The PDK used here is IHP SG13G2 with a modified .lib file: the timing, capacitance and power values were changed, while the .lef, .gds and wire RC files are unchanged. All results below are for the modified .lib, and differ from what the original PDK gives.

[src/rtl/gf283_reduce_seq.sv]
// ============================================================================
// gf283_reduce_seq
// ----------------------------------------------------------------------------
// Iterative modular reducer for GF(2^283). Takes the 565-bit carry-less
// product c[564:0] from the upstream multiplier and reduces it modulo
// f(x) = x^283 + x^12 + x^7 + x^5 + 1, folding up to FOLD_W high bits per
// clock. The operand is registered on the accept edge, so the multiplier
// output only has to be stable for that one edge.
//
// Parameters:
//   FOLD_W   product bits folded per cycle, legal range 1..271.
//            Fold count N = ceil(282/FOLD_W) (N = 6 for the default 47).
//
// Ports:
//   clk        in   1    single clock, rising edge
//   rst_n      in   1    asynchronous active-low reset
//   in_valid   in   1    prod is valid
//   in_ready   out  1    block accepts prod this cycle
//   prod       in   565  carry-less product c[564:0]
//   out_valid  out  1    r holds the reduced result
//   out_ready  in   1    consumer accepts r
//   r          out  283  c mod f(x)
//   busy       out  1    high while folding
//
// Optional feature (compile-time macro GF283_ZERO_SKIP_EN):
//   When defined, an operand whose high part prod[564:283] is zero bypasses
//   the fold loop: r = prod[282:0] is presented one edge after accept and
//   busy stays low. When undefined, every operand takes the full N folds,
//   so latency is constant regardless of data.
// ============================================================================
module gf283_reduce_seq #(
    parameter int FOLD_W = 47
) (
    input  logic         clk,
    input  logic         rst_n,
    input  logic         in_valid,
    output logic         in_ready,
    input  logic [564:0] prod,
    output logic         out_valid,
    input  logic         out_ready,
    output logic [282:0] r,
    output logic         busy
);

    // Number of fold steps needed to clear bits 564..283.
    localparam int N     = (282 + FOLD_W - 1) / FOLD_W;
    localparam int CNT_W = 9;

    localparam logic [1:0] ST_IDLE = 2'd0;
    localparam logic [1:0] ST_FOLD = 2'd1;
    localparam logic [1:0] ST_DONE = 2'd2;
    localparam logic [1:0] ST_PASS = 2'd3;

    // ------------------------------------------------------------------------
    // Lowest bit of the chunk folded at step k: max(283, 565 - (k+1)*FOLD_W).
    // ------------------------------------------------------------------------
    function automatic logic [9:0] fold_lo(input logic [CNT_W-1:0] k);
        int t;
        t = 565 - (int'(k) + 1) * FOLD_W;
        if (t < 283) begin
            t = 283;
        end else begin
            t = t;
        end
        return t[9:0];
    endfunction

    // ------------------------------------------------------------------------
    // One fold step. Every bit above the current chunk top is already zero
    // (earlier chunks were cleared and their images land at most 271 bits
    // lower, i.e. at or below the next chunk top), so the chunk is simply
    // "all bits at or above lo". A chunk bit at position p is replaced by
    // bits p-283, p-278, p-276, p-271 (x^283 == x^12 + x^7 + x^5 + 1), which
    // turns the per-step reduction into constant shifts plus one mask.
    // ------------------------------------------------------------------------
    function automatic logic [564:0] fold_step(input logic [564:0] w,
                                               input logic [CNT_W-1:0] k);
        logic [564:0] mask;
        logic [564:0] chunk;
        mask  = {565{1'b1}} << fold_lo(k);
        chunk = w & mask;
        return (w ^ chunk)
             ^ (chunk >> 10'd283)
             ^ (chunk >> 10'd278)
             ^ (chunk >> 10'd276)
             ^ (chunk >> 10'd271);
    endfunction

    logic [1:0]       state_q,     state_d;
    logic [564:0]     w_q,         w_d;
    logic [CNT_W-1:0] cnt_q,       cnt_d;
    logic [282:0]     r_q,         r_d;
    logic             out_valid_q, out_valid_d;
    logic             ready_en_q;

    logic             in_ready_s;
    logic             accept_s;
    logic [564:0]     w_fold_s;
    logic             last_fold_s;
    logic [1:0]       accept_state_s;

    // Handshake decode; ready_en_q keeps in_ready low while in reset.
    always_comb begin
        in_ready_s  = ready_en_q &&
                      ((state_q == ST_IDLE) || ((state_q == ST_DONE) && out_ready));
        accept_s    = in_valid && in_ready_s;
        w_fold_s    = fold_step(w_q, cnt_q);
        last_fold_s = (cnt_q == CNT_W'(N - 1));
    end

    // State entered on accept: pass-through for a zero high part if enabled.
    always_comb begin
`ifdef GF283_ZERO_SKIP_EN
        if (prod[564:283] == 282'd0) begin
            accept_state_s = ST_PASS;
        end else begin
            accept_state_s = ST_FOLD;
        end
`else
        accept_state_s = ST_FOLD;
`endif
    end

    // Next-state and datapath logic for the fold sequencer.
    always_comb begin
        state_d     = state_q;
        w_d         = w_q;
        cnt_d       = cnt_q;
        r_d         = r_q;
        out_valid_d = out_valid_q;
        case (state_q)
            ST_IDLE: begin
                if (accept_s) begin
                    w_d     = prod;
                    cnt_d   = {CNT_W{1'b0}};
                    state_d = accept_state_s;
                end else begin
                    state_d = ST_IDLE;
                end
            end
            ST_FOLD: begin
                w_d = w_fold_s;
                if (last_fold_s) begin
                    // High half is zero after the last fold; publish now.
                    state_d     = ST_DONE;
                    r_d         = w_fold_s[282:0];
                    out_valid_d = 1'b1;
                    cnt_d       = {CNT_W{1'b0}};
                end else begin
                    cnt_d = cnt_q + {{(CNT_W-1){1'b0}}, 1'b1};
                end
            end
            ST_PASS: begin
                // Operand already below degree 283: register it out unchanged.
                state_d     = ST_DONE;
                r_d         = w_q[282:0];
                out_valid_d = 1'b1;
            end
            ST_DONE: begin
                if (out_ready) begin
                    out_valid_d = 1'b0;
                    if (accept_s) begin
                        w_d     = prod;
                        cnt_d   = {CNT_W{1'b0}};
                        state_d = accept_state_s;
                    end else begin
                        state_d = ST_IDLE;
                    end
                end else begin
                    // Backpressure: hold r and out_valid.
                    state_d = ST_DONE;
                end
            end
            default: begin
                state_d     = ST_IDLE;
                out_valid_d = 1'b0;
            end
        endcase
    end

    // Sequencer state, working register, counter and output registers.
    always_ff @(posedge clk or negedge rst_n) begin
        if (!rst_n) begin
            state_q     <= ST_IDLE;
            w_q         <= 565'd0;
            cnt_q       <= {CNT_W{1'b0}};
            r_q         <= 283'd0;
            out_valid_q <= 1'b0;
            ready_en_q  <= 1'b0;
        end else begin
            state_q     <= state_d;
            w_q         <= w_d;
            cnt_q       <= cnt_d;
            r_q         <= r_d;
            out_valid_q <= out_valid_d;
            ready_en_q  <= 1'b1;
        end
    end

    assign in_ready  = in_ready_s;
    assign out_valid = out_valid_q;
    assign r         = r_q;
    assign busy      = (state_q == ST_FOLD);

endmodule

[config.mk]
export PLATFORM = ihp-sg13g2
export DESIGN_NAME = gf283_reduce_seq
export DESIGN_NICKNAME = d
export VERILOG_FILES = /design/src/rtl/gf283_reduce_seq.sv
export SDC_FILE = /design/constraint.sdc
export NUM_CORES = 2
export LEC_CHECK = 0
export BUFFER_PORTS_ARGS = -buffer_cell sg13g2_buf_2
export CORE_ASPECT_RATIO = 1.2
export CORE_MARGIN = 30
export CORE_UTILIZATION = 58
export DETAILED_ROUTE_END_ITERATION = 8
export LIB_FILES = /design/modified/sg13g2_stdcell_typ_1p20V_25C.lib
export PLACE_DENSITY = 0.82
export SYNTH_ARGS = -nofsm -noshare
export SYNTH_HDL_FRONTEND = slang
export SYNTH_SLANG_ARGS = --single-unit
[constraint.sdc]
create_clock -name clk -period 2.9 [get_ports clk]
set_clock_uncertainty 0.2 [all_clocks]
set_input_delay 0 -clock clk [delete_from_list [all_inputs] [get_ports clk]]
set_output_delay 0 -clock clk [all_outputs]
set_load 0.005 [all_outputs]
[ihp-sg13g2_excerpts/config.mk]
# Some lines of ihp-sg13g2/config.mk
# A value set with ?= is a default, which the design's own settings replace.
export DONT_USE_CELLS += \
sg13g2_lgcp_1 \
sg13g2_sighold \
sg13g2_slgcp_1 \
sg13g2_dfrbp_2
export MIN_ROUTING_LAYER    ?= Metal2
export MAX_ROUTING_LAYER    ?= Metal5
[ihp-sg13g2_excerpts/tech.lef]
# Some lines of ihp-sg13g2/lef/sg13g2_tech.lef
LAYER Metal2
  TYPE ROUTING ;
  DIRECTION VERTICAL ;
  PITCH 0.48 ;
  WIDTH 0.20 ;
END Metal2
LAYER Metal3
  TYPE ROUTING ;
  DIRECTION HORIZONTAL ;
  PITCH 0.42 ;
  WIDTH 0.20 ;
END Metal3
LAYER Metal4
  TYPE ROUTING ;
  DIRECTION VERTICAL ;
  PITCH 0.48 ;
  WIDTH 0.20 ;
END Metal4
LAYER Metal5
  TYPE ROUTING ;
  DIRECTION HORIZONTAL ;
  PITCH 0.42 ;
  WIDTH 0.20 ;
END Metal5
# Some lines of ihp-sg13g2/lef/sg13g2_stdcell.lef
SITE CoreSite
  CLASS CORE ;
  SIZE 0.48 BY 3.78 ;
END CoreSite
[ihp-sg13g2_excerpts/setRC.tcl]
# Some lines of ihp-sg13g2/setRC.tcl
# kohm/um and pF/um, for estimates until the routed wires are extracted.
set_layer_rc -layer Metal2 -resistance 2.53519E-03 -capacitance 1.69121E-04
set_layer_rc -layer Metal3 -resistance 1.54329E-03 -capacitance 1.82832E-04
set_layer_rc -layer Metal4 -resistance 6.31424E-04 -capacitance 1.66454E-04
set_layer_rc -layer Metal5 -resistance 6.84051E-04 -capacitance 8.57431E-05
set_wire_rc -signal -resistance 2.07259E-03 -capacitance 1.73072E-04
set_wire_rc -clock -resistance 2.48603E-03 -capacitance 1.44812E-04
[ihp-sg13g2_excerpts/modified/cells.lib]
/* Modified .lib (not the original IHP SG13G2 values) */
/* An excerpt, not the whole library; the values are the modified ones that the flow read. Cells:
   for some kinds of gate, the type with the most instances after synthesis. Some cells of the worst
   setup path after layout are included. Delay tables are given for some arcs of that path, cut to
   the rows and columns near its slews and loads. Where several tables fit an arc's edges, the
   slowest sets its delay; tables that set no delay on this path are left out. Further tables are
   examples, with their first few index points only. Other cells, attributes and tables are omitted.
   */
/* /design/modified/sg13g2_stdcell_typ_1p20V_25C.lib (modified) */
library (sg13g2_stdcell_typ_1p20V_25C) {
  delay_model : table_lookup;
  capacitive_load_unit (1,pf);
  leakage_power_unit : "1pW";
  time_unit : "1ns";
  voltage_unit : "1V";
  nom_voltage : 1.2;
  power_lut_template (POWER_7x7ds1) {
    variable_1 : input_transition_time;
    variable_2 : total_output_net_capacitance;
  }
  lu_table_template (TIMING_DELAY_7x7ds1) {
    variable_1 : input_net_transition;
    variable_2 : total_output_net_capacitance;
  }
  power_lut_template (passive_POWER_7x1ds1) {
    variable_1 : input_transition_time;
  }
  cell (sg13g2_a221oi_1) {
    area : 14.5152;
    pin (Y) {
      direction : "output";
      function : "!((A1*A2)+(B1*B2)+C1)";
      timing () {
        related_pin : "A1";
        timing_sense : negative_unate;
        timing_type : combinational;
        when : "(A2 * B1 * !B2 * !C1)";
        cell_rise (TIMING_DELAY_7x7ds1) {
          index_1 ("0.0186, 0.0966");
          index_2 ("0.001, 0.0234");
          values ( \
            "0.0779567, 0.224365", \
            "0.09865, 0.246594" \
          );
        }
      }
    }
    pin (A1) {
      direction : "input";
      capacitance : 0.00332254;
      rise_capacitance : 0.0032942;
      fall_capacitance : 0.00335087;
    }
    pin (A2) {
      direction : "input";
      capacitance : 0.00336277;
      rise_capacitance : 0.00341685;
      fall_capacitance : 0.00330869;
    }
    pin (B1) {
      direction : "input";
      capacitance : 0.00327547;
      rise_capacitance : 0.00326616;
      fall_capacitance : 0.00328479;
    }
    pin (B2) {
      direction : "input";
      capacitance : 0.00338306;
      rise_capacitance : 0.00345548;
      fall_capacitance : 0.00331065;
    }
    pin (C1) {
      direction : "input";
      capacitance : 0.00319861;
      rise_capacitance : 0.00328537;
      fall_capacitance : 0.00311184;
    }
  }
  cell (sg13g2_a22oi_1) {
    area : 10.8486;
    cell_leakage_power : 148.586;
    pin (Y) {
      direction : "output";
      function : "!((A1*A2)+(B1*B2))";
    }
    pin (A1) {
      direction : "input";
      capacitance : 0.00347604;
      rise_capacitance : 0.00345024;
      fall_capacitance : 0.00350185;
    }
    pin (A2) {
      direction : "input";
      capacitance : 0.00346717;
      rise_capacitance : 0.00352471;
      fall_capacitance : 0.00340965;
    }
    pin (B1) {
      direction : "input";
      capacitance : 0.00340241;
      rise_capacitance : 0.00355606;
      fall_capacitance : 0.00324878;
    }
    pin (B2) {
      direction : "input";
      capacitance : 0.00337724;
      rise_capacitance : 0.00344824;
      fall_capacitance : 0.00330624;
    }
  }
  cell (sg13g2_and2_1) {
    area : 9.072;
    cell_leakage_power : 137.61;
    pin (X) {
      direction : "output";
      function : "(A*B)";
      timing () {
        related_pin : "B";
        timing_sense : positive_unate;
        timing_type : combinational;
        cell_fall (TIMING_DELAY_7x7ds1) {
          index_1 ("0.0186, 0.0966");
          index_2 ("0.001, 0.0234");
          values ( \
            "0.0632881, 0.121504", \
            "0.100287, 0.159668" \
          );
        }
      }
    }
    pin (A) {
      direction : "input";
      capacitance : 0.00236458;
      rise_capacitance : 0.00236626;
      fall_capacitance : 0.00236289;
    }
    pin (B) {
      direction : "input";
      capacitance : 0.00235859;
      rise_capacitance : 0.00240823;
      fall_capacitance : 0.00230895;
    }
  }
  cell (sg13g2_buf_1) {
    area : 7.2576;
    cell_leakage_power : 82.7377;
    pin (X) {
      direction : "output";
      function : "A";
      timing () {
        related_pin : "A";
        timing_sense : positive_unate;
        timing_type : combinational;
        cell_fall (TIMING_DELAY_7x7ds1) {
          index_1 ("0.0186, 0.0966");
          index_2 ("0.001, 0.0234");
          values ( \
            "0.0353079, 0.072287", \
            "0.0572725, 0.0952311" \
          );
        }
      }
    }
    pin (A) {
      direction : "input";
      capacitance : 0.00199178;
      rise_capacitance : 0.0020176;
      fall_capacitance : 0.00196596;
    }
  }
  cell (sg13g2_dfrbpq_1) {
    area : 48.9888;
    cell_leakage_power : 551.357;
    pin (Q) {
      direction : "output";
      function : "IQ";
      timing () {
        related_pin : "CLK";
        timing_sense : non_unate;
        timing_type : rising_edge;
        cell_rise (TIMING_DELAY_7x7ds1) {
          index_1 ("0.0186, 0.0966");
          index_2 ("0.0234, 0.039, 0.0648");
          values ( \
            "0.166167, 0.198654, 0.252556", \
            "0.194776, 0.227351, 0.280984" \
          );
        }
      }
    }
    pin (CLK) {
      direction : "input";
      capacitance : 0.00224344;
      rise_capacitance : 0.00240517;
      fall_capacitance : 0.00205475;
      internal_power () {
        rise_power (passive_POWER_7x1ds1) {
          index_1 ("0.0186, 0.0966, 0.174");
          values ( \
            "0.00817463, 0.00788877, 0.00790831" \
          );
        }
      }
    }
    pin (D) {
      direction : "input";
      capacitance : 0.00114989;
      rise_capacitance : 0.00114172;
      fall_capacitance : 0.00115807;
    }
    pin (RESET_B) {
      direction : "input";
      capacitance : 0.00412019;
      rise_capacitance : 0.00412824;
      fall_capacitance : 0.00411349;
    }
    ff (IQ,IQN) {
      clear : "RESET_B'";
      clocked_on : "CLK";
      next_state : "D";
    }
  }
  cell (sg13g2_inv_1) {
    area : 5.4432;
    cell_leakage_power : 66.1534;
    pin (Y) {
      direction : "output";
      function : "!(A)";
      timing () {
        related_pin : "A";
        timing_sense : negative_unate;
        timing_type : combinational;
        cell_rise (TIMING_DELAY_7x7ds1) {
          index_1 ("0.0186, 0.0966, 0.174");
          index_2 ("0.001, 0.0234, 0.039");
          values ( \
            "0.0143953, 0.0594278, 0.0896959", \
            "0.0278834, 0.0891653, 0.120639", \
            "0.0346215, 0.112721, 0.147866" \
          );
        }
      }
    }
    pin (A) {
      direction : "input";
      capacitance : 0.0029248;
      rise_capacitance : 0.00297758;
      fall_capacitance : 0.00287202;
    }
  }
  cell (sg13g2_mux2_1) {
    area : 18.144;
    cell_leakage_power : 169.974;
    pin (X) {
      direction : "output";
      function : "(!S*A0)+(S*A1)";
      timing () {
        related_pin : "A0";
        timing_sense : positive_unate;
        timing_type : combinational;
        cell_rise (TIMING_DELAY_7x7ds1) {
          index_1 ("0.0186, 0.0966");
          index_2 ("0.001, 0.0234");
          values ( \
            "0.0575442, 0.108982", \
            "0.0834113, 0.135091" \
          );
        }
      }
    }
    pin (A0) {
      direction : "input";
      capacitance : 0.00261372;
      rise_capacitance : 0.00265363;
      fall_capacitance : 0.0025738;
    }
    pin (A1) {
      direction : "input";
      capacitance : 0.00271153;
      rise_capacitance : 0.00275129;
      fall_capacitance : 0.00267178;
    }
    pin (S) {
      direction : "input";
      capacitance : 0.00474729;
      rise_capacitance : 0.00479079;
      fall_capacitance : 0.00470379;
    }
  }
  cell (sg13g2_nand2_1) {
    area : 7.2576;
    cell_leakage_power : 80.4331;
    pin (Y) {
      direction : "output";
      function : "!(A*B)";
      timing () {
        related_pin : "B";
        timing_sense : negative_unate;
        timing_type : combinational;
        cell_fall (TIMING_DELAY_7x7ds1) {
          index_1 ("0.0186, 0.0966, 0.174");
          index_2 ("0.001, 0.0234, 0.039");
          values ( \
            "0.0357621, 0.130739, 0.195696", \
            "0.0608883, 0.168361, 0.234119", \
            "0.0754506, 0.200286, 0.269282" \
          );
        }
      }
    }
    pin (A) {
      direction : "input";
      capacitance : 0.00320338;
      rise_capacitance : 0.00324968;
      fall_capacitance : 0.00315708;
    }
    pin (B) {
      direction : "input";
      capacitance : 0.00330571;
      rise_capacitance : 0.00343659;
      fall_capacitance : 0.00317482;
    }
  }
  cell (sg13g2_nor2_1) {
    area : 7.2576;
    cell_leakage_power : 65.5096;
    pin (Y) {
      direction : "output";
      function : "!(A+B)";
      timing () {
        related_pin : "A";
        timing_sense : negative_unate;
        timing_type : combinational;
        cell_rise (TIMING_DELAY_7x7ds1) {
          index_1 ("0.0186, 0.0966");
          index_2 ("0.001, 0.0234, 0.039");
          values ( \
            "0.0360752, 0.148709, 0.225919", \
            "0.0564251, 0.175474, 0.252944" \
          );
        }
      }
    }
    pin (A) {
      direction : "input";
      capacitance : 0.00255417;
      rise_capacitance : 0.00253023;
      fall_capacitance : 0.00257811;
    }
    pin (B) {
      direction : "input";
      capacitance : 0.00245201;
      rise_capacitance : 0.00251393;
      fall_capacitance : 0.00239009;
    }
  }
  cell (sg13g2_o21ai_1) {
    area : 9.072;
    cell_leakage_power : 82.316;
    pin (Y) {
      direction : "output";
      function : "!((A1+A2)*B1)";
      timing () {
        related_pin : "A1";
        timing_sense : negative_unate;
        timing_type : combinational;
        cell_rise (TIMING_DELAY_7x7ds1) {
          index_1 ("0.0966, 0.174");
          index_2 ("0.001, 0.0234");
          values ( \
            "0.0734182, 0.197145", \
            "0.0876907, 0.218499" \
          );
        }
      }
      internal_power () {
        related_pin : "B1";
        rise_power (POWER_7x7ds1) {
          index_1 ("0.0186, 0.0966, 0.174");
          index_2 ("0.001, 0.0234");
          values ( \
            "0.00113925, 0.00148473", \
            "0.00103608, 0.00132595", \
            "0.00113583, 0.00122864" \
          );
        }
      }
    }
    pin (A1) {
      direction : "input";
      capacitance : 0.00337155;
      rise_capacitance : 0.00346418;
      fall_capacitance : 0.00327892;
    }
    pin (A2) {
      direction : "input";
      capacitance : 0.0033406;
      rise_capacitance : 0.00352754;
      fall_capacitance : 0.00315366;
    }
    pin (B1) {
      direction : "input";
      capacitance : 0.00320963;
      rise_capacitance : 0.00329962;
      fall_capacitance : 0.00311964;
    }
  }
  cell (sg13g2_or2_1) {
    area : 9.072;
    cell_leakage_power : 140.172;
    pin (X) {
      direction : "output";
      function : "(A+B)";
    }
    pin (A) {
      direction : "input";
      capacitance : 0.00207375;
      rise_capacitance : 0.00206581;
      fall_capacitance : 0.00208168;
    }
    pin (B) {
      direction : "input";
      capacitance : 0.00192958;
      rise_capacitance : 0.00197313;
      fall_capacitance : 0.00188603;
    }
  }
  cell (sg13g2_or3_1) {
    area : 12.7008;
    pin (X) {
      direction : "output";
      function : "(A+B+C)";
      timing () {
        related_pin : "A";
        timing_sense : positive_unate;
        timing_type : combinational;
        cell_fall (TIMING_DELAY_7x7ds1) {
          index_1 ("0.0186, 0.0966");
          index_2 ("0.001, 0.0234");
          values ( \
            "0.124987, 0.195434", \
            "0.150375, 0.220968" \
          );
        }
      }
    }
    pin (A) {
      direction : "input";
      capacitance : 0.00217915;
      rise_capacitance : 0.00218804;
      fall_capacitance : 0.00217027;
    }
    pin (B) {
      direction : "input";
      capacitance : 0.00212321;
      rise_capacitance : 0.00215408;
      fall_capacitance : 0.00209234;
    }
    pin (C) {
      direction : "input";
      capacitance : 0.00201859;
      rise_capacitance : 0.00209949;
      fall_capacitance : 0.0019377;
    }
  }
  cell (sg13g2_tiehi) {
    area : 7.2576;
    cell_leakage_power : 41.8076;
    pin (L_HI) {
      direction : "output";
      function : "1";
    }
  }
  cell (sg13g2_xnor2_1) {
    area : 14.5152;
    cell_leakage_power : 194.767;
    pin (Y) {
      direction : "output";
      function : "!(A^B)";
      timing () {
        related_pin : "B";
        timing_sense : non_unate;
        timing_type : combinational;
        cell_rise (TIMING_DELAY_7x7ds1) {
          index_1 ("0.0186, 0.0966");
          index_2 ("0.001, 0.0234");
          values ( \
            "0.0438402, 0.167595", \
            "0.0701584, 0.201087" \
          );
        }
      }
      internal_power () {
        related_pin : "B";
        rise_power (POWER_7x7ds1) {
          index_1 ("0.0186, 0.0966");
          index_2 ("0.001, 0.0234, 0.039");
          values ( \
            "0.00795466, 0.0079216, 0.00774113", \
            "0.00761747, 0.00777512, 0.00773681" \
          );
        }
      }
    }
    pin (A) {
      direction : "input";
      capacitance : 0.00517205;
      rise_capacitance : 0.00520258;
      fall_capacitance : 0.00514151;
    }
    pin (B) {
      direction : "input";
      capacitance : 0.00468125;
      rise_capacitance : 0.00470084;
      fall_capacitance : 0.00466165;
    }
  }
}
# results with the modified .lib
Word-level counts from Yosys, hierarchy flattened --
Index checks and enable logic that the tools add are counted.
Storage, ports and cells: register bits 861
Operators by class: $add $sub $neg 3, $mul 1, $lt $le $gt $ge 1, equal/unequal tests 6, shifts and indexed selects 1, muxes and demuxes 17, bitwise logic cells 6, reduce and logical (&&, ||, !) cells 11
Operator list (count):
- $pmux 565 s3 | 1
- $mux 565 | 2
- $pmux 283 s2 | 1
- $and 565x565->565 | 1
- $shl 565x10->565 const A | 1
- $xor 565x282->565 | 1
- $xor 565x287->565 | 1
- $xor 565x289->565 | 1
- $xor 565x294->565 | 1
- $xor 565x565->565 | 1
- $mux 283 | 1
- $mux 9 | 3
- $pmux 9 s3 | 1
- $lt 17x10->1 const B | 1
- $sub 10x16->17 const A | 1
- $mul 10x6->16 const B | 1
- $add 9x1->10 const B | 1
- $mux 10 | 1
- $add 9x1->9 const B | 1
- $eq 9x3->1 const B | 1
- $pmux 2 s4 | 1
- $reduce_bool 3->1 | 2
- $eq 2x2->1 const B | 2
- $mux 2 | 2
- 11 further kinds | 16

Logic depth before layout (Yosys ltp) --
depth after elaboration 14, depth in mapped cells 26, mapped depth without buffers 15

Worst setup path before layout --
No wires, ideal clock.
kind register -> register, start reg cnt_q[2], end reg r_q[98], in the netlist r[98], setup time 0.088 ns, arrival time 1.940 ns, slack 0.671 ns, cell stages (with the launch flop) 22, period minus slack after synthesis 2.229 ns, path through dfrbpq_1 buf_16 xnor2_1 and2_1 o21ai_1 and2_1 buf_8 xnor2_1 xnor2_1 buf_8 xnor2_1 a21oi_1 or3_1 a221oi_1 o21ai_1 buf_8 or2_1 buf_2 buf_8 o21ai_1 nand4_1 and4_1
On the way: cells in the longest elaborated chain, start to end 14
RTL lines:
- start, declared | line 91 | logic [CNT_W-1:0] cnt_q, cnt_d;
- start signal, assigned | line 186 | cnt_q <= {CNT_W{1'b0}};
- start signal, assigned | line 193 | cnt_q <= cnt_d;
- $add 9x1->10 | line 59 | t = 565 - (int'(k) + 1) * FOLD_W;
- $mul 10x6->16 | line 59
- $sub 10x16->17 | line 59
- $lt 17x10->1 | line 60 | if (t < 283) begin
- $mux 10 | line 60
- $shl 565x10->565 | line 80 | mask = {565{1'b1}} << fold_lo(k);
- $and 565x565->565 | line 81 | chunk = w & mask;
- $xor 565x565->565 | line 82 | return (w ^ chunk)
- $xor 565x282->565 | line 83 | ^ (chunk >> 10'd283)
- $xor 565x287->565 | line 84 | ^ (chunk >> 10'd278)
- $xor 565x289->565 | line 85 | ^ (chunk >> 10'd276)
- $xor 565x294->565 | line 86 | ^ (chunk >> 10'd271);
- $mux 283 | line 143 | if (last_fold_s) begin
- $pmux 283 s2 | line 131 | case (state_q)
- end signal, assigned | line 194 | r_q <= r_d;
- end, declared | line 92 | logic [282:0] r_q, r_d;
Several ways; a longest one is shown, not always the timed one. The select of a mux whose other input is x is not followed. A chain may end at the register's enable or synchronous reset.

Worst setup path in the final report --
start reg cnt_q[1], end reg w_q[293]
On the way: cells in the longest elaborated chain, start to end 13
RTL lines:
- $add 9x1->10 (*) | line 59
- $mul 10x6->16 (*) | line 59
- $sub 10x16->17 (*) | line 59
- $lt 17x10->1 | line 60
- $mux 10 (*) | line 60
- $shl 565x10->565 (*) | line 80
- $and 565x565->565 (*) | line 81
- $xor 565x565->565 | line 82
- $xor 565x282->565 | line 83
- $xor 565x287->565 | line 84
- $xor 565x289->565 | line 85
- $xor 565x294->565 (*) | line 86
- $pmux 565 s3 (*) | line 131
- end signal, assigned | line 192 | w_q <= w_d;
- end, declared | line 90 | logic [564:0] w_q, w_d;
Mark *: on every way between the ends. The rest lies on a longest branch, timed or not.

Use of the excerpt's cells after synthesis --
Cells by type:
- dfrbpq_1 | count 861, area 42179.4 um2
- xnor2_1 | count 673, area 9768.7 um2
- o21ai_1 | count 673, area 6105.5 um2
- buf_1 | count 509, area 3694.1 um2
- a22oi_1 | count 479, area 5196.5 um2
- nand2_1 | count 372, area 2699.8 um2
- inv_1 | count 364, area 1981.3 um2
- nor2_1 | count 263, area 1908.7 um2
- or2_1 | count 139, area 1261.0 um2
- and2_1 | count 87, area 789.3 um2
- a221oi_1 | count 41, area 595.1 um2
- mux2_1 | count 35, area 635.0 um2
- or3_1 | count 8, area 101.6 um2
- tiehi | count 1, area 7.3 um2
- other types (25) | count 1306, area 14201.3 um2
- total | count 5811, area 91124.6 um2

Worst setup path after layout, arc by arc --
With extracted wires. A load is pins plus wire; the timer also models wire resistance, so a delay can differ from the table's value at that load.
Launch: kind register -> register, launch clock arrival 0.2146 ns
Arc by arc:
- dfrbpq_1 | arc CLK->Q, edges rise->rise, wire delay to the input 0.0000 ns, input transition 0.0169 ns, load capacitance 0.0331 pF, cell delay 0.1855 ns, output arrival 0.4000 ns
- buf_2 | arc A->X, edges rise->rise, wire delay to the input 0.0003 ns, input transition 0.1046 ns, load capacitance 0.0369 pF, cell delay 0.1014 ns, output arrival 0.5018 ns
- buf_1 | arc A->X, edges rise->rise, wire delay to the input 0.0007 ns, input transition 0.0571 ns, load capacitance 0.0224 pF, cell delay 0.0865 ns, output arrival 0.5889 ns
- nand3b_1 | arc B->Y, edges rise->fall, wire delay to the input 0.0001 ns, input transition 0.0661 ns, load capacitance 0.0066 pF, cell delay 0.1090 ns, output arrival 0.6980 ns
- and2_1 | arc B->X, edges fall->fall, wire delay to the input 0.0000 ns, input transition 0.0840 ns, load capacitance 0.0097 pF, cell delay 0.1172 ns, output arrival 0.8152 ns
- xnor2_1 | arc B->Y, edges fall->rise, wire delay to the input 0.0001 ns, input transition 0.0418 ns, load capacitance 0.0169 pF, cell delay 0.1409 ns, output arrival 0.9562 ns
- nand2_2 | arc A->Y, edges rise->fall, wire delay to the input 0.0003 ns, input transition 0.1546 ns, load capacitance 0.0174 pF, cell delay 0.1096 ns, output arrival 1.0660 ns
- nand2b_1 | arc A_N->Y, edges fall->fall, wire delay to the input 0.0000 ns, input transition 0.0841 ns, load capacitance 0.0132 pF, cell delay 0.1450 ns, output arrival 1.2110 ns
- a21oi_2 | arc A2->Y, edges fall->rise, wire delay to the input 0.0001 ns, input transition 0.0990 ns, load capacitance 0.0150 pF, cell delay 0.0890 ns, output arrival 1.3002 ns
- xnor2_1 | arc A->Y, edges rise->rise, wire delay to the input 0.0002 ns, input transition 0.0652 ns, load capacitance 0.0028 pF, cell delay 0.0901 ns, output arrival 1.3905 ns
- buf_2 | arc A->X, edges rise->rise, wire delay to the input 0.0000 ns, input transition 0.0625 ns, load capacitance 0.0190 pF, cell delay 0.0703 ns, output arrival 1.4608 ns
- a21oi_1 | arc B1->Y, edges rise->fall, wire delay to the input 0.0002 ns, input transition 0.0334 ns, load capacitance 0.0131 pF, cell delay 0.0416 ns, output arrival 1.5026 ns
- or3_1 | arc A->X, edges fall->fall, wire delay to the input 0.0001 ns, input transition 0.0689 ns, load capacitance 0.0072 pF, cell delay 0.1609 ns, output arrival 1.6636 ns
- a221oi_1 | arc A1->Y, edges fall->rise, wire delay to the input 0.0001 ns, input transition 0.0426 ns, load capacitance 0.0088 pF, cell delay 0.1354 ns, output arrival 1.7991 ns
- o21ai_1 | arc A2->Y, edges rise->fall, wire delay to the input 0.0001 ns, input transition 0.1261 ns, load capacitance 0.0062 pF, cell delay 0.0719 ns, output arrival 1.8711 ns
- buf_1 | arc A->X, edges fall->fall, wire delay to the input 0.0000 ns, input transition 0.0446 ns, load capacitance 0.0100 pF, cell delay 0.0576 ns, output arrival 1.9287 ns
- buf_8 | arc A->X, edges fall->fall, wire delay to the input 0.0001 ns, input transition 0.0269 ns, load capacitance 0.0334 pF, cell delay 0.0523 ns, output arrival 1.9811 ns
- buf_1 | arc A->X, edges fall->fall, wire delay to the input 0.0001 ns, input transition 0.0184 ns, load capacitance 0.0199 pF, cell delay 0.0662 ns, output arrival 2.0474 ns
- nor2_1 | arc A->Y, edges fall->rise, wire delay to the input 0.0002 ns, input transition 0.0466 ns, load capacitance 0.0098 pF, cell delay 0.0883 ns, output arrival 2.1359 ns
- buf_8 | arc A->X, edges rise->rise, wire delay to the input 0.0001 ns, input transition 0.1010 ns, load capacitance 0.0509 pF, cell delay 0.0762 ns, output arrival 2.2122 ns
- buf_2 | arc A->X, edges rise->rise, wire delay to the input 0.0000 ns, input transition 0.0269 ns, load capacitance 0.0493 pF, cell delay 0.0886 ns, output arrival 2.3008 ns
- buf_1 | arc A->X, edges rise->rise, wire delay to the input 0.0017 ns, input transition 0.0718 ns, load capacitance 0.0181 pF, cell delay 0.0821 ns, output arrival 2.3846 ns
- nand2_1 | arc B->Y, edges rise->fall, wire delay to the input 0.0004 ns, input transition 0.0549 ns, load capacitance 0.0210 pF, cell delay 0.1370 ns, output arrival 2.5220 ns
- xor2_1 | arc B->X, edges fall->fall, wire delay to the input 0.0006 ns, input transition 0.1478 ns, load capacitance 0.0228 pF, cell delay 0.1834 ns, output arrival 2.7061 ns
- o21ai_1 | arc A1->Y, edges fall->rise, wire delay to the input 0.0008 ns, input transition 0.1507 ns, load capacitance 0.0110 pF, cell delay 0.1408 ns, output arrival 2.8476 ns
End of the path: arrival time 2.8478 ns, data required time 2.8145 ns, slack -0.0333 ns

# results with the modified .lib
==> impl_results.md <==
* Post-synthesis cell area at 0.0911 mm2
* Gr usage total at 23.2%
* Largest cells by area after synthesis: dfrbpq_1 46%, xnor2_1 11%, o21ai_1 6.7%
* CTS tree: built
* Hold Path Depth at 1
* Pre-antenna DRT Iters at 8
* Via count at 65.1k
* Cells after Synth at 5811
* Mean Syn Cell Area at 15.7 um2
* Ratio of cells with drive above 1 in the final layout at 13.6%
* Min cycle time layout at 2.93 ns
* CP Launch Point: cnt_q[1]
* Worst-case clock buffer depth at 3
* Largest net degree at the start of global routing at 17
* Worst slew pin tran at 0.536 ns
* Initial core utilization at 58.5%
* Outcome: complete, but fails checks
* CP endpoint: w_q[293]
* Die height at 494 um
* Detailed Route WL at 401000 um
* Maximum clock frequency at 341 MHz
* Yosys top cell area share at 46.3%
* Filler cells at 4815
* Final setup violation count at 2
* Area leader, netlist: dfrbpq_1
* CP Depth at 24
* R2R Path Start: cnt_q[1]
* First-pass GRT wire length at 537000 um
* WL/cell at 49.5 um
* Hold Startpoint: cnt_q[8]
* Io pins at 855
* FF-to-FF setup slack at -0.03 ns
* Crit path max-delay family: simple AND/OR/NAND/NOR gates
* CP Data Required Time at 2.81 ns
* Failing checks: max-fanout violations, negative setup slack
* Final worst-path cycle share at 101%
* Worst endpoint data arrival time at 2.85 ns
* Synthesis-stage register bit count at 861
* Worst R2R End: w_q[293]
* CORE AREA at 0.156 mm2
* FP Rows at 114
* Area added between synthesis and finish at 36.3%
* Root Buffer: buf_16
* CP cell instances: buf_2, buf_1, nand3b_1, and2_1, xnor2_1, nand2_2, nand2b_1, a21oi_2, xnor2_1, buf_2, a21oi_1, or3_1, a221oi_1, o21ai_1, buf_1, buf_8, buf_1, nor2_1, buf_8, buf_2, buf_1, nand2_1, xor2_1, o21ai_1
* DR vias/cell at 8.03
* WP buf/inv at 9
* Tightest Hold Check Type: flop to flop
* Worst-skew pair later-pin latency at 0.24 ns
* Placed cell area at 0.0994 mm2
* Slew margin rel. at 78.6%
* CP Class: flop to flop
* Worst Reg2Reg Path Length in Cells at 24
* Critical path launch point type: flop
* Storage cell area at 0.0422 mm2
* Core Util, Final at 79.8%
* DRC viols at 0
* DP Wirelength at 220000 um
* Max-fanout violation count at 1
* Overflow after GRT at 0
* Final Cell Area at 0.124 mm2
* Synth warnings at 1
* Final setup margin at -0.0333 ns
* Final-report max-slew violation count at 0
* DR iter-0 viols at 10.2k
* GPL Wtd Cong at 0.655
* Most common cell on crit path: buf_1
* Count of input and output buffers at 854
* Well Taps at 0
* Crit-path slowest cell: dfrbpq_1
* Hold Slack at 0.0213 ns
* CTS H-tree depth at 4
* Vias in the first global route at 58.6k
* ANT nets after route at 0
* CP max FO at 8
* Clock transition at path regs at 0.02 ns
* TritonCTS Sinks at 861
* Critical Path Sink Type: flop
* Die width at 422 um
* Max-cap check violation count at 0
* Die Area at 0.209 mm2
* Slowest Stage Delay on Critical Path at 0.19 ns
* Seq/Total Area, Yosys at 46.3%
* Cell variety after synth at 39
* Nets at 8672
* Net count after synthesis at 6380
* Antenna violations before repair at 2
* Area occupied by multi-input gates at 0.0416 mm2
* Final Hold Viols at 0
* CTS buffer count at 125
## cell usage after synthesis
master and count:
dfrbpq_1 861, o21ai_1 673, xnor2_1 673, buf_1 509, a22oi_1 479, a21oi_1 413
nand2_1 372, inv_1 364, nor2_1 263, xor2_1 163, or2_1 139, nand2b_1 132
nor3_1 132, nand3_1 109, and2_1 87, a21o_1 85, buf_4 53, a221oi_1 41
buf_2 36, mux2_1 35, nand4_1 33, nor2b_1 29, nand3b_1 24, buf_8 21
and3_1 19, nor4_1 17, and4_1 9, or3_1 8, nand2_2 6, nor4_2 6
a21oi_2 4, buf_16 3, nor2_2 3, or4_1 3, nand2b_2 2, nor3_2 2
a21o_2 1, inv_2 1, tiehi 1
## cells by family (layout without fill, tap and decap cells)
logic type             count (synthesis)  in the layout  share of synthesized area (%)
multiplexers                          35             35                          0.697
buffers and inverters                987           3282                           8.13
other                                  1              3                        0.00796
AND/OR/NAND/NOR                     1395           1395                           13.1
flip-flops                           861            861                           46.3
XOR/XNOR                             836            836                           13.3
AO/OA/AOI/OAI                       1696           1696                           18.4
## what timing repair did
action                                  4_1_cts  5_1_grt
endpoints found under the setup margin        0      581
hold buffers                               1136        0
hold endpoints to repair                    642        0
gates resized for setup                       0       17
setup buffers                                 0       36
## per-layer routing
layer	up-vias	wire (um)	global-route usage, %
Metal5	-	3080	0.0879
Metal4	657	95800	10.8
Metal3	9008	137000	28.1
Metal2	30600	165000	57.7
Metal1	24900	-	-
## registers in the layout, indices dropped and copies added, names as in the netlist
name / flops
ready_en_q: 1
r: 283
w_q: 565
cnt_q: 9
state_q: 2
out_valid: 1
## layout make-up
| cell class | instances | area share, % |
|---|---|---|
| multi-input combinational | 3962 | 33.5 |
| sequential | 861 | 34.0 |
| inverter | 365 | 1.60 |
| clock buffer | 130 | 4.73 |
| antenna | 2 | 0.00876 |
| tie | 1 | 0.00584 |
| timing repair buffer | 2787 | 26.2 |
## per-stage QoR
stage                     setup TNS, ns  setup slack (ns)  cells
after detailed placement              0            0.0873   6804
final                           -0.0463           -0.0333   8108
after global routing              -1.83            -0.112   8108
after CTS                             0            0.0657   8070
after floorplan                       0             0.671   5811
after global placement                0             0.172   6804
## worst min path at each step
stage,endpoint,slack [ns]
2_1_floorplan,cnt_q[0],-0.13
3_3_place_gp,w_q[542],-0.08
3_5_place_dp,w_q[532],-0.07
4_1_cts,w_q[386],0.003
5_1_grt,w_q[386],-0.0003
6_report,cnt_q[8],0.02
## placed cells by master, fill, tap and decap left out, types with 3 or more instances in the layout
cell type         n
dlygate4sd3_1  1136
buf_2           905
dfrbpq_1        861
buf_1           715
xnor2_1         673
o21ai_1         673
a22oi_1         479
a21oi_1         413
nand2_1         371
inv_1           364
nor2_1          262
xor2_1          163
or2_1           138
nand2b_1        132
buf_16          129
nor3_1          128
nand3_1         109
and2_1           85
a21o_1           85
a221oi_1         41
mux2_1           34
nand4_1          33
nor2b_1          29
nand3b_1         24
buf_8            20
and3_1           19
nor4_1           16
buf_4            12
or3_1             8
and4_1            8
nand2_2           7
nor4_2            7
nor3_2            6
a21oi_2           4
nor2_2            4
or4_1             3
## worst reg2reg max path, stage by stage, from the launching register on
cell	delay [ns]
dfrbpq_1	0.19
buf_2	0.10
buf_1	0.09
nand3b_1	0.11
and2_1	0.12
xnor2_1	0.14
nand2_2	0.11
nand2b_1	0.14
a21oi_2	0.09
xnor2_1	0.09
buf_2	0.07
a21oi_1	0.04
or3_1	0.16
a221oi_1	0.14
o21ai_1	0.07
buf_1	0.06
buf_8	0.05
buf_1	0.07
nor2_1	0.09
buf_8	0.08
buf_2	0.09
buf_1	0.08
nand2_1	0.14
xor2_1	0.18
o21ai_1	0.14
Power is not shown: default switching activity piles up to over one toggle a cycle in this logic, so the estimate is an artifact.
